[src/rtl/instr_encoder_loader_pkg.sv]
// Field layout, group/state encodings and the record-to-word encoder shared by the
// Frost32 instruction encoder/loader and decoder.
package PkgInstrEncoder;

    localparam int INSTR_W    = 32;
    localparam int FIELD_W    = 4;
    localparam int IMM16_W    = 16;
    localparam int IMM12_W    = 12;
    localparam int GRP_LSB    = 28;
    localparam int RA_LSB     = 24;
    localparam int RB_LSB     = 20;
    localparam int RC_LSB     = 16;
    localparam int OP_LSB     = 12;
    localparam int OP_IMM_LSB = 16;
    localparam int IMM_LSB    = 0;

    typedef enum logic [3:0] {
        GRP_R0  = 4'd0,
        GRP_I1  = 4'd1,
        GRP_I2  = 4'd2,
        GRP_R3  = 4'd3,
        GRP_R4  = 4'd4,
        GRP_S5  = 4'd5,
        GRP_R6  = 4'd6
    } group_e;

    typedef enum logic [1:0] {
        ST_IDLE,
        ST_RUN,
        ST_DRAIN,
        ST_DONE
    } state_e;

    typedef struct packed {
        logic [INSTR_W-1:0] word;
        logic               err_bad_group;
        logic               err_imm_range;
    } enc_result_t;

    function automatic enc_result_t encode(
        input logic [3:0]  grp,
        input logic [3:0]  ra,
        input logic [3:0]  rb,
        input logic [3:0]  rc,
        input logic [3:0]  opcode,
        input logic [15:0] imm
    );
        enc_result_t r;
        r = '0;
        case (grp)
            GRP_R0, GRP_R3, GRP_R4, GRP_R6: begin
                r.word[GRP_LSB +: FIELD_W] = grp;
                r.word[RA_LSB  +: FIELD_W] = ra;
                r.word[RB_LSB  +: FIELD_W] = rb;
                r.word[RC_LSB  +: FIELD_W] = rc;
                r.word[OP_LSB  +: FIELD_W] = opcode;
            end
            GRP_I1, GRP_I2: begin
                r.word[GRP_LSB    +: FIELD_W] = grp;
                r.word[RA_LSB     +: FIELD_W] = ra;
                r.word[RB_LSB     +: FIELD_W] = rb;
                r.word[OP_IMM_LSB +: FIELD_W] = opcode;
                r.word[IMM_LSB    +: IMM16_W] = imm;
            end
            GRP_S5: begin
                r.word[GRP_LSB +: FIELD_W] = grp;
                r.word[RA_LSB  +: FIELD_W] = ra;
                r.word[RB_LSB  +: FIELD_W] = rb;
                r.word[RC_LSB  +: FIELD_W] = rc;
                r.word[OP_LSB  +: FIELD_W] = opcode;
                r.word[IMM_LSB +: IMM12_W] = imm[IMM12_W-1:0];
                // Word is still emitted (truncated) when imm does not fit in 12 signed bits.
                r.err_imm_range = !((&imm[15:11]) || !(|imm[15:11]));
            end
            default: r.err_bad_group = 1'b1;
        endcase
        return r;
    endfunction

endpackage

[src/rtl/instr_encoder_loader_fifo.sv]
// Small synchronous FIFO with registered storage; push when full and pop when empty
// are ignored.
module sync_fifo #(
    parameter int WIDTH = 33,
    parameter int DEPTH = 4
) (
    input  logic             clk,
    input  logic             rst_n,
    input  logic             push,
    input  logic [WIDTH-1:0] din,
    input  logic             pop,
    output logic [WIDTH-1:0] dout,
    output logic             full,
    output logic             empty
);

    localparam int PTR_W = $clog2(DEPTH);
    localparam logic [PTR_W:0] FULL_CNT = (PTR_W + 1)'(DEPTH);

    logic [WIDTH-1:0] mem_q [DEPTH];
    logic [WIDTH-1:0] mem_d [DEPTH];
    logic [PTR_W-1:0] wr_ptr_q, wr_ptr_d, rd_ptr_q, rd_ptr_d;
    logic [PTR_W:0]   count_q, count_d;
    logic             do_push, do_pop;

    assign full    = (count_q == FULL_CNT);
    assign empty   = (count_q == '0);
    assign do_push = push && !full;
    assign do_pop  = pop && !empty;
    assign dout    = mem_q[rd_ptr_q];

    always_comb begin
        mem_d    = mem_q;
        wr_ptr_d = wr_ptr_q;
        rd_ptr_d = rd_ptr_q;
        count_d  = count_q;
        if (do_push) begin
            mem_d[wr_ptr_q] = din;
            wr_ptr_d        = wr_ptr_q + PTR_W'(1);
        end
        if (do_pop) begin
            rd_ptr_d = rd_ptr_q + PTR_W'(1);
        end
        case ({do_push, do_pop})
            2'b10:   count_d = count_q + (PTR_W + 1)'(1);
            2'b01:   count_d = count_q - (PTR_W + 1)'(1);
            default: count_d = count_q;
        endcase
    end

    always_ff @(posedge clk or negedge rst_n) begin
        if (!rst_n) begin
            for (int i = 0; i < DEPTH; i++) mem_q[i] <= '0;
            wr_ptr_q <= '0;
            rd_ptr_q <= '0;
            count_q  <= '0;
        end else begin
            mem_q    <= mem_d;
            wr_ptr_q <= wr_ptr_d;
            rd_ptr_q <= rd_ptr_d;
            count_q  <= count_d;
        end
    end

endmodule

[src/rtl/instr_encoder_loader.sv]
// Streaming program loader: encodes field records into Frost32 words, buffers them and
// writes them to instruction memory at consecutive addresses.
module instr_encoder_loader
    import PkgInstrEncoder::*;
#(
    parameter int FIFO_DEPTH  = 4,
    parameter int ADDR_WIDTH  = 32,
    parameter int ADDR_STRIDE = 4
) (
    input  logic                  clk,
    input  logic                  rst_n,
    input  logic                  start,
    input  logic [ADDR_WIDTH-1:0] base_addr,
    input  logic                  in_valid,
    output logic                  in_ready,
    input  logic [3:0]            in_group,
    input  logic [3:0]            in_ra,
    input  logic [3:0]            in_rb,
    input  logic [3:0]            in_rc,
    input  logic [3:0]            in_opcode,
    input  logic [15:0]           in_imm_val,
    input  logic                  in_last,
    output logic                  mem_req,
    input  logic                  mem_ack,
    output logic [ADDR_WIDTH-1:0] mem_addr,
    output logic [31:0]           mem_data,
    output logic                  busy,
    output logic                  done,
    output logic [15:0]           words_written,
    output logic                  err_bad_group,
    output logic                  err_imm_range
);

    state_e                state_q, state_d;
    logic [ADDR_WIDTH-1:0] addr_q, addr_d;
    logic [15:0]           ww_q, ww_d;
    logic                  err_bad_q, err_bad_d;
    logic                  err_imm_q, err_imm_d;

    logic                  fifo_full, fifo_empty;
    logic [INSTR_W:0]      fifo_dout;
    logic                  push, pop, active;
    enc_result_t           enc;

    assign enc      = encode(in_group, in_ra, in_rb, in_rc, in_opcode, in_imm_val);
    assign active   = (state_q == ST_RUN) || (state_q == ST_DRAIN);
    assign in_ready = (state_q == ST_RUN) && !fifo_full;
    assign push     = in_valid && in_ready;
    assign mem_req  = active && !fifo_empty;
    assign pop      = mem_req && mem_ack;

    sync_fifo #(
        .WIDTH (INSTR_W + 1),
        .DEPTH (FIFO_DEPTH)
    ) u_fifo (
        .clk   (clk),
        .rst_n (rst_n),
        .push  (push),
        .din   ({in_last, enc.word}),
        .pop   (pop),
        .dout  (fifo_dout),
        .full  (fifo_full),
        .empty (fifo_empty)
    );

    always_comb begin
        state_d   = state_q;
        addr_d    = addr_q;
        ww_d      = ww_q;
        err_bad_d = err_bad_q;
        err_imm_d = err_imm_q;
        case (state_q)
            ST_IDLE: if (start) begin
                state_d   = ST_RUN;
                addr_d    = base_addr;
                ww_d      = '0;
                err_bad_d = 1'b0;
                err_imm_d = 1'b0;
            end
            ST_RUN:   if (push && in_last) state_d = ST_DRAIN;
            // The last-tagged entry is the final one in the FIFO; its ack ends the program.
            ST_DRAIN: if (fifo_empty || (pop && fifo_dout[INSTR_W])) state_d = ST_DONE;
            ST_DONE:  state_d = ST_IDLE;
            default:  state_d = ST_IDLE;
        endcase
        if (push) begin
            err_bad_d = err_bad_d | enc.err_bad_group;
            err_imm_d = err_imm_d | enc.err_imm_range;
        end
        if (pop) begin
            addr_d = addr_q + ADDR_WIDTH'(ADDR_STRIDE);
            ww_d   = ww_q + 16'd1;
        end
    end

    always_ff @(posedge clk or negedge rst_n) begin
        if (!rst_n) begin
            state_q   <= ST_IDLE;
            addr_q    <= '0;
            ww_q      <= '0;
            err_bad_q <= 1'b0;
            err_imm_q <= 1'b0;
        end else begin
            state_q   <= state_d;
            addr_q    <= addr_d;
            ww_q      <= ww_d;
            err_bad_q <= err_bad_d;
            err_imm_q <= err_imm_d;
        end
    end

    assign mem_addr      = addr_q;
    assign mem_data      = fifo_dout[INSTR_W-1:0];
    assign busy          = (state_q != ST_IDLE);
    assign done          = (state_q == ST_DONE);
    assign words_written = ww_q;
    assign err_bad_group = err_bad_q;
    assign err_imm_range = err_imm_q;

endmodule

[config.mk]
export PLATFORM = ihp-sg13g2
export DESIGN_NAME = instr_encoder_loader
export DESIGN_NICKNAME = d
export VERILOG_FILES = /design/src/rtl/instr_encoder_loader_pkg.sv /design/src/rtl/instr_encoder_loader_fifo.sv /design/src/rtl/instr_encoder_loader.sv
export SDC_FILE = /design/constraint.sdc
export NUM_CORES = 1
export LEC_CHECK = 0
export ABC_AREA = 1
export ABC_CLOCK_PERIOD_IN_PS = 3400
export BUFFER_PORTS_ARGS = -buffer_cell sg13g2_buf_2
export CORE_ASPECT_RATIO = 0.6
export CORE_MARGIN = 18
export CORE_UTILIZATION = 50
export DETAILED_ROUTE_END_ITERATION = 10
export GPL_TIMING_DRIVEN = 0
export PLACE_DENSITY_LB_ADDON = 0.2
export SLEW_MARGIN = 20
export SYNTH_ARGS = -nofsm -noshare
export SYNTH_HDL_FRONTEND = slang
export SYNTH_HIERARCHICAL = 1
export SYNTH_SLANG_ARGS = --single-unit
[constraint.sdc]
create_clock -name clk -period 3.4 [get_ports clk]
set_clock_uncertainty 0.1 [all_clocks]
set_input_delay 0.34 -clock clk [delete_from_list [all_inputs] [get_ports clk]]
set_output_delay 0.34 -clock clk [all_outputs]
set_load 0.01 [all_outputs]
==> flow_metrics.env, run 1 <==
export IMPL_start_kind="flop"
export IMPL_ant_nets=0
export IMPL_dr_pass1_iters=5
export IMPL_period_needed_ns=3.06
export IMPL_ys_seq_elements=191
export IMPL_via_count=8756
export IMPL_pre_cts_ws_ns=0.218
export IMPL_wl_per_cell_um=30.6
export IMPL_synth_top_area_share_pct=53.6
export IMPL_r2r_cells=20
export IMPL_num_io_pins=160
export IMPL_viasPerCell=6.06
export IMPL_syn2layout_area_growth_pct=21.3
export IMPL_relSlewSlack_pct=85.9
export IMPL_fill_cells=1855
export IMPL_dieArea_um2=50100
export IMPL_drv_fanout=1
export IMPL_cts_setup_buffers=0
export IMPL_crit_fanout=4
export IMPL_rsz0062_at_grt="false"
export IMPL_yosys_area_top_type="dfrbpq_1"
export IMPL_synth_area_um2=17500
export IMPL_numCtsBuffers=49
export IMPL_yosysUniqueCellTypes=29
export IMPL_drt_wl_total_um=44200
export IMPL_ir_worst_vdd_v=0.00686
export IMPL_synth_net_count=1204
export IMPL_antenna_found_initial=0
export IMPL_htree_levels=5
export IMPL_r2r_start="mem_addr[2]$_DFFE_PN0P_"
export IMPL_syn_avg_cell_area_um2=15.5
export IMPL_yosysSeqAreaShare_pct=53.6
export IMPL_setup_violations=0
export IMPL_regArea_um2=9360
export IMPL_violations="max-fanout violations"
export IMPL_initial_core_util_pct=50.5
export IMPL_grt_pass1_vias=9221
export IMPL_port_buffers=159
export IMPL_slew_violations=0
export IMPL_tns_ns=0
export IMPL_drt_iter0_drc=531
export IMPL_yosys_top_cells_area="dfrbpq_1, o21ai_1, nand2_1"
export IMPL_clkTransAtPathRegs_ns=0.03
export IMPL_grt_usage_pct=11.5
export IMPL_multi_input_area_um2=6590
export IMPL_clkSinkCount=191
export IMPL_cp_arrival_ns=3.22
export IMPL_setup_slack_ns=0.336
export IMPL_core_area_um2=34600
export IMPL_worstSetupPathType="reg -> reg"
export IMPL_status="finished with violations"
export IMPL_overflow=0
export IMPL_finalCritPeriodShare_pct=90.1
export IMPL_yosys_warnings=4
export IMPL_power_density_nw_per_um2=459
export IMPL_nWellTaps=0
export IMPL_clockBufferDepth=3
export IMPL_place_hpwl_um=35300
export IMPL_cap_violations=0
export IMPL_tritoncts="built"
export IMPL_die_width_um=277
export IMPL_cp_end_kind="flop"
export IMPL_post_cts_resized=0
export IMPL_nets=1519
export IMPL_min_path_cells=3
export IMPL_hold_end="mem_addr[11]$_DFFE_PN0P_"
export IMPL_cts_hold_buf=0
export IMPL_rows=38
export IMPL_fp_dieH_um=181
export IMPL_routabilityCongestion=0.474
export IMPL_antenna_cells=0
export IMPL_hold_viol=0
export IMPL_clockRootBuffer="buf_8"
export IMPL_p_leak_nw=963
export IMPL_grt_pass1_wl_um=66500
export IMPL_final_cell_mix="nand2_1, o21ai_1, dfrbpq_1"
export IMPL_syn_inst=1130
export IMPL_fmax_mhz=326
export IMPL_r2r_slack_ns=0.34
export IMPL_final_common_cell="nand2_1"
export IMPL_hp_start="base_addr[11]"
export IMPL_grt_max_degree=17
export IMPL_timing_rr_end="mem_addr[31]$_DFFE_PN0P_"
export IMPL_critPathRequiredTime_ns=3.55
export IMPL_clock_latency_ns=0.37
export IMPL_drive_above_1_share_pct=18.3
export IMPL_drc=0
export IMPL_min_path_type="in -> reg"
export IMPL_worst_pin_slew_ns=0.354
==> how the worst max path moves through the flow <==
stage / from / to / depth (start not counted)
after global routing: mem_addr[2]$_DFFE_PN0P_ / mem_addr[31]$_DFFE_PN0P_ / 20
after CTS: mem_addr[2]$_DFFE_PN0P_ / mem_addr[31]$_DFFE_PN0P_ / 17
final: mem_addr[2]$_DFFE_PN0P_ / mem_addr[31]$_DFFE_PN0P_ / 20
after global placement: mem_addr[2]$_DFFE_PN0P_ / mem_addr[31]$_DFFE_PN0P_ / 17
after floorplan: mem_addr[2]$_DFFE_PN0P_ / mem_addr[31]$_DFFE_PN0P_ / 17
after detailed placement: mem_addr[2]$_DFFE_PN0P_ / mem_addr[31]$_DFFE_PN0P_ / 17
==> worst max-delay path, stage by stage, from the launching register on <==
cell	delay (ns)
dfrbpq_1	0.21
nand2_2	0.08
nor3_2	0.16
nand4_1	0.20
nor3_2	0.18
nand4_1	0.17
buf_2	0.13
nor3_2	0.14
nand4_1	0.16
buf_2	0.12
nor3_2	0.18
nand4_1	0.17
buf_4	0.12
nor3_2	0.15
nand3_1	0.24
nor3_2	0.17
nand2_1	0.08
nand2_1	0.04
nand3_1	0.06
nand2_1	0.04
nand2_1	0.05
==> stage by stage <==
step | instances | hold WS [ns] | power (mW) | cell area, um2 | utilization (%)
6_report | 1444 | 0.0619 | 9.72 | 21200 | 61.2
5_1_grt | 1444 | 0.0324 | 10.2 | 21200 | 61.2
3_3_place_gp | 1289 | 0.177 | 7.37 | 18900 | 54.6
4_1_cts | 1439 | 0.0330 | 9.70 | 21200 | 61.1
3_5_place_dp | 1389 | 0.179 | 7.60 | 19600 | 56.7
2_1_floorplan | 1130 | 0.167 | 6.27 | 17500 | -
==> Yosys cell counts <==
library cell / n
dfrbpq_1: 191
xor2_1: 4
tielo: 1
nor3_2: 6
nand3_1: 17
o21ai_1: 209
a21oi_1: 98
a221oi_1: 2
buf_2: 20
nor2_2: 1
inv_2: 1
buf_8: 20
nor2b_1: 21
mux2_1: 2
a22oi_1: 37
a21oi_2: 1
nor4_1: 1
nand2_2: 3
nor2_1: 41
xnor2_1: 16
a21o_1: 15
buf_1: 29
buf_4: 1
nor3_1: 3
and2_1: 2
nand4_1: 5
inv_1: 116
nand2b_1: 6
nand2_1: 261
==> cell type report <==
class                           count  area share, %
Timing Repair Buffer              264           10.5
Buffer                             70           4.14
Clock inverter                      1         0.0257
Inverter                          117           3.01
Tie cell                            1         0.0342
Sequential cell                   191           44.1
Clock buffer                       49           7.10
Multi-Input combinational cell    751           31.1
==> registers in the layout, indices dropped and copies added (netlist names) <==
register / cells
u_fifo/wr_ptr_q: 2
mem_addr: 32
err_imm_range: 1
u_fifo/rd_ptr_q: 2
state_q: 2
words_written: 16
u_fifo/mem_q: 132
u_fifo/count_q: 3
err_bad_group: 1
==> cells by family after synthesis <==
group	count (synthesis)	synth area share, %
muxes	2	0.208
other	1	0.0415
DFF	191	53.6
buffers and inverters	187	8.68
xor gates and xnor gates	20	1.66
and+or+nand+nor	367	16.3
AOI/OAI and AO/OA	362	19.6
==> where the power goes <==
group / internal, mW / switching (mW)
combinational: 1.10 / 1.82
sequential: 4.34 / 0.366
clock: 1.40 / 0.698
==> metal layers <==
metal,GRT usage (%),up-vias,routed length [um]
Metal3,21.3,165,22200
Metal1,-,4501,-
Metal5,0.171,-,252
Metal2,24.6,4077,21000
Metal4,0.327,13,835
Note: power is estimated with default switching activity, not from simulation.
==> run 2: changes to the inputs <==
- BUFFER_PORTS_ARGS: -buffer_cell sg13g2_buf_2 -> not set
- DONT_BUFFER_PORTS: not set -> 1
- PLACE_DENSITY: not set -> 0.77
- PLACE_DENSITY_LB_ADDON: 0.2 -> not set
==> flow_metrics.env, run 2 (synthesized netlist as in run 1, its figures left out) <==
export IMPL_status="finished with violations"
export IMPL_violations="negative hold slack, max-fanout violations"
export IMPL_largest_reg_flops=132
export IMPL_via_count=8473
export IMPL_place_hpwl_um=32700
export IMPL_top_register="u_fifo/mem_q"
export IMPL_crit_top_cell="nor3_2"
export IMPL_cp_slowest_cell="dfrbpq_1"
export IMPL_max_stage_delay_ns=0.25
export IMPL_tritoncts="built"
export IMPL_antenna_cells=0
export IMPL_post_route_util_pct=56.8
export IMPL_drc=0
export IMPL_worstSetupPathType="reg -> reg"
export IMPL_min_path_type="in -> async"
export IMPL_viasPerCell=6.72
export IMPL_drt_iter0_drc=724
export IMPL_syn2layout_area_growth_pct=12.5
export IMPL_sw_frac_of_total_pct=29.9
export IMPL_port_buffers=0
export IMPL_dieArea_um2=50100
export IMPL_rsz0062_at_grt="false"
export IMPL_antenna_found_initial=0
export IMPL_slew_violations=0
export IMPL_hold_viol=4
export IMPL_drv_fanout=1
export IMPL_die_width_um=277
export IMPL_grt_max_degree=192
export IMPL_relSlewSlack_pct=85.7
export IMPL_num_io_pins=160
export IMPL_clock_latency_ns=0.37
export IMPL_drive_above_1_share_pct=8.25
export IMPL_initial_core_util_pct=50.5
export IMPL_p_int_mw=6.57
export IMPL_cp_arrival_ns=3.25
export IMPL_clkTransAtPathRegs_ns=0.03
export IMPL_clockRootBuffer="buf_8"
export IMPL_cap_violations=0
export IMPL_routabilityCongestion=0.482
export IMPL_fp_dieH_um=181
export IMPL_post_cts_resized=0
export IMPL_clockBufferDepth=3
export IMPL_postLayoutCellArea_um2=19700
export IMPL_ir_worst_vdd_v=0.0171
export IMPL_grt_usage_pct=11.2
export IMPL_grt_pass1_wl_um=64000
export IMPL_wl_per_cell_um=34.0
export IMPL_p_leak_nw=1060
export IMPL_tns_ns=0
export IMPL_dr_pass1_iters=5
export IMPL_ant_nets=0
export IMPL_final_cell_mix="nand2_1, o21ai_1, dfrbpq_1"
export IMPL_placed_cell_area_um2=18000
export IMPL_start_kind="flop"
export IMPL_cp_end_kind="flop"
export IMPL_fmax_mhz=321
export IMPL_placed_cells=1196
export IMPL_clkSinkCount=191
export IMPL_finalCritPeriodShare_pct=91.5
export IMPL_p_clk_share_pct=22.4
export IMPL_fin_cells=1260
export IMPL_nWellTaps=0
export IMPL_p_seq_share_pct=51.2
export IMPL_p_sw_mw=2.81
export IMPL_numCtsBuffers=49
export IMPL_drt_wl_total_um=42900
export IMPL_core_area_um2=34600
export IMPL_rows=38
export IMPL_overflow=0
export IMPL_holdWs_ns=-0.0137
export IMPL_setup_violations=0
export IMPL_crit_chain="nand2_2, nor3_2, nand4_1, nor3_2, nand4_1, buf_2, nor3_2, nand4_1, nor3_2, nand4_1, buf_4, nor3_2, nand3_1, nor3_2, xor2_1, nor2_1, o21ai_1"
export IMPL_worst_pin_slew_ns=0.358
export IMPL_power_density_nw_per_um2=477
export IMPL_grt_pass1_vias=8511
export IMPL_final_common_cell="nand2_1"
export IMPL_htree_levels=5
export IMPL_crit_fanout=4
export IMPL_nets=1335
export IMPL_period_needed_ns=3.11
export IMPL_pwr_share_comb_pct=26.3
export IMPL_critPathRequiredTime_ns=3.54
-- run 2: cell types whose count changed in the layout (fill, tap and decap cells not counted), sizes merged --
cell,change
buf,-193
dlygate4sd3,+9
-- run 2: area by class of cell --
class                      instances  area, um2
fill                            1830      15000
sequential                       191       9360
multi-input combinational        751       6590
clock buffer                      49       1500
buffer                            70        878
timing repair buffer              80        671
inverter                         117        639
tie                                1       7.26
clock inverter                     1       5.44
-- run 2: stage by stage --
stage          setup slack [ns]  total power, mW
3_3_place_gp              0.306             6.96
5_1_grt                  0.0883             9.81
2_1_floorplan             0.813             6.27
6_report                  0.289             9.37
4_1_cts                   0.144             9.34
3_5_place_dp              0.163             7.24
-- run 2: final timing paths --
check / startpoint / to / slack [ns] / depth (start not counted)
max: mem_addr[2]$_DFFE_PN0P_ / mem_addr[30]$_DFFE_PN0P_ / 0.29 / 17
max reg2reg: mem_addr[2]$_DFFE_PN0P_ / mem_addr[30]$_DFFE_PN0P_ / 0.29 / 17
min reg2reg: u_fifo/mem_q[108]$_DFFE_PN0P_ / u_fifo/mem_q[108]$_DFFE_PN0P_ / 0.19 / 2
min in group clk: base_addr[12] / mem_addr[12]$_DFFE_PN0P_ / 0.03 / 2
max in group asynchronous: rst_n / u_fifo/mem_q[84]$_DFFE_PN0P_ / 2.75 / 1
min: rst_n / u_fifo/mem_q[119]$_DFFE_PN0P_ / -0.01 / 0
-- run 2: critical path: cells and delay by family, from the launching register on --
kind                   cells  cell delay, ns
AND/OR/NAND/NOR           13            2.15
buffers and inverters      2            0.24
XOR/XNOR                   1            0.14
AO/OA/AOI/OAI              1            0.09
flip-flops                 1            0.25
-- run 2: metal layers --
layer	vias up	wire [um]	GRT usage, %
Metal1	4137	-	-
Metal2	4012	19900	24.6
Metal3	322	21100	20.0
Metal4	2	1860	0.404
Metal5	-	3	0
-- run 2: power by group through the flow --
stage,Clock [mW],Combinational (mW),Sequential (mW)
detailed placement,0,2.42,4.81
global placement,0,2.16,4.80
global route,2.21,2.74,4.87
finish,2.10,2.47,4.80
CTS,2.11,2.43,4.80
floorplan,0,1.60,4.67
-- run 2: timing repair --
item	4_1_cts	5_1_grt
endpoints found under the hold margin	7	5
setup endpoints to repair	0	4
setup buffers	0	5
hold buffers	7	2
==> run 3: changes to the inputs <==
- CORE_MARGIN: 18 -> 24
==> flow_metrics.env, run 3 (synthesized netlist as in run 1, its figures left out) <==
export IMPL_status="finished with violations"
export IMPL_violations="negative hold slack, max-fanout violations"
export IMPL_p_seq_share_pct=51.2
export IMPL_rsz0062_at_grt="false"
export IMPL_cp_slowest_cell="dfrbpq_1"
export IMPL_clockRootBuffer="buf_8"
export IMPL_p_int_mw=6.57
export IMPL_crit_fanout=4
export IMPL_postLayoutCellArea_um2=19700
export IMPL_sw_frac_of_total_pct=30.0
export IMPL_crit_chain="nand2_2, nor3_2, nand4_1, nor3_2, nand4_1, buf_2, nor3_2, nand4_1, nor3_2, nand4_1, buf_4, nor3_2, nand3_1, nor3_2, nand2_1, nand2_1, nand3_1, nand2_1, nand2_1"
export IMPL_nets=1335
export IMPL_drt_iter0_drc=625
export IMPL_tritoncts="built"
export IMPL_cp_end_kind="flop"
export IMPL_start_kind="flop"
export IMPL_timing_rr_end="mem_addr[31]$_DFFE_PN0P_"
export IMPL_rows=37
export IMPL_grt_pass1_vias=8427
export IMPL_clock_latency_ns=0.37
export IMPL_grt_usage_pct=10.2
export IMPL_htree_levels=5
export IMPL_r2r_slack_ns=0.27
export IMPL_drv_fanout=1
export IMPL_clkTransAtPathRegs_ns=0.03
export IMPL_crit_top_cell="nor3_2"
export IMPL_max_stage_delay_ns=0.25
export IMPL_largest_reg_flops=132
export IMPL_placed_cells=1195
export IMPL_routabilityCongestion=0.504
export IMPL_syn2layout_area_growth_pct=12.5
export IMPL_drt_wl_total_um=43700
export IMPL_fmax_mhz=319
export IMPL_hold_viol=16
export IMPL_power_density_nw_per_um2=477
export IMPL_setup_slack_ns=0.270
export IMPL_r2r_start="mem_addr[2]$_DFFE_PN0P_"
export IMPL_wl_per_cell_um=34.7
export IMPL_cp_top_family="simple AND/OR/NAND/NOR gates"
export IMPL_finalCritPeriodShare_pct=92.1
export IMPL_numCtsBuffers=49
export IMPL_worst_pin_slew_ns=0.375
export IMPL_port_buffers=0
export IMPL_final_common_cell="nand2_1"
export IMPL_setup_violations=0
export IMPL_slew_violations=0
export IMPL_top_register="u_fifo/mem_q"
export IMPL_place_hpwl_um=33300
export IMPL_p_leak_nw=1000
export IMPL_total_power_mw=9.38
export IMPL_ir_worst_vdd_v=0.00911
export IMPL_final_cell_mix="nand2_1, o21ai_1, dfrbpq_1"
export IMPL_ant_nets=0
export IMPL_clockBufferDepth=3
export IMPL_critPathRequiredTime_ns=3.56
export IMPL_core_area_um2=33700
export IMPL_drive_above_1_share_pct=8.25
export IMPL_initial_core_util_pct=51.8
export IMPL_fp_dieH_um=193
export IMPL_p_clk_share_pct=22.4
export IMPL_clkSinkCount=191
export IMPL_overflow=0
export IMPL_min_path_type="in -> async"
export IMPL_antenna_cells=0
export IMPL_holdWs_ns=-0.0248
export IMPL_dr_pass1_iters=4
export IMPL_pwr_share_comb_pct=26.4
export IMPL_antenna_found_initial=0
export IMPL_fin_cells=1260
export IMPL_r2r_cells=19
export IMPL_p_sw_mw=2.81
export IMPL_pre_cts_ws_ns=0.116
export IMPL_relSlewSlack_pct=85.1
export IMPL_drc=0
export IMPL_cp_arrival_ns=3.29
export IMPL_viasPerCell=6.66
export IMPL_via_count=8388
export IMPL_tns_ns=0
export IMPL_cp_num_buf_inv=2
export IMPL_grt_pass1_wl_um=64300
export IMPL_period_needed_ns=3.13
export IMPL_placed_cell_area_um2=17900
export IMPL_nWellTaps=0
export IMPL_worstSetupPathType="reg -> reg"
export IMPL_post_route_util_pct=58.3
export IMPL_dieArea_um2=55800
export IMPL_cap_violations=0
export IMPL_num_io_pins=160
export IMPL_grt_max_degree=192
export IMPL_die_width_um=289
run 3: cell counts in the layout (fill, tap and decap cells not counted):
No cell type changed its count.
run 3: cell type report:
class                   instances  area [um2]
clock inverters                 1        5.44
plain buffers                  70         878
flip-flops and latches        191        9360
clock buffers                  49        1500
inverters                     117         639
repair buffers                 80         671
fillers                      1759       14000
tie cells                       1        7.26
multi-input cells             751        6590
run 3: worst reg2reg max path: stages (launching register included):
cell and delay [ns]:
dfrbpq_1 0.25, nand2_2 0.09, nor3_2 0.18, nand4_1 0.23, nor3_2 0.16, nand4_1 0.11
buf_2 0.12, nor3_2 0.13, nand4_1 0.25, nor3_2 0.23, nand4_1 0.17, buf_4 0.12
nor3_2 0.13, nand3_1 0.22, nor3_2 0.19, nand2_1 0.09, nand2_1 0.04, nand3_1 0.09
nand2_1 0.06, nand2_1 0.05
run 3: power groups by stage:
stage	Combinational, mW	Clock [mW]	Sequential [mW]
2_1_floorplan	1.60	0	4.67
5_1_grt	2.74	2.21	4.87
4_1_cts	2.44	2.11	4.81
6_report	2.47	2.10	4.80
3_5_place_dp	2.43	0	4.82
3_3_place_gp	2.18	0	4.81
run 3: repair_timing:
item	in CTS	in global routing
setup buffers	0	5
hold buffers	8	1
resized for setup	0	0
setup endpoints to repair	0	5
hold endpoints to repair	8	1
run 3: metal layers:
metal / vias up / track usage [%] / wire length [um]
Metal1: 4129 / - / -
Metal2: 3985 / 22.2 / 20200
Metal3: 270 / 18.9 / 22200
Metal4: 4 / 0.00787 / 1200
Metal5: - / 0 / 62
run 3: worst max-delay path by stage:
stage / from / end / cells past startpoint
2_1_floorplan: mem_addr[2]$_DFFE_PN0P_ / mem_addr[31]$_DFFE_PN0P_ / 17
3_3_place_gp: mem_addr[2]$_DFFE_PN0P_ / mem_addr[30]$_DFFE_PN0P_ / 15
3_5_place_dp: mem_addr[2]$_DFFE_PN0P_ / mem_addr[31]$_DFFE_PN0P_ / 17
4_1_cts: mem_addr[2]$_DFFE_PN0P_ / mem_addr[31]$_DFFE_PN0P_ / 17
5_1_grt: mem_addr[2]$_DFFE_PN0P_ / mem_addr[31]$_DFFE_PN0P_ / 19
6_report: mem_addr[2]$_DFFE_PN0P_ / mem_addr[31]$_DFFE_PN0P_ / 19
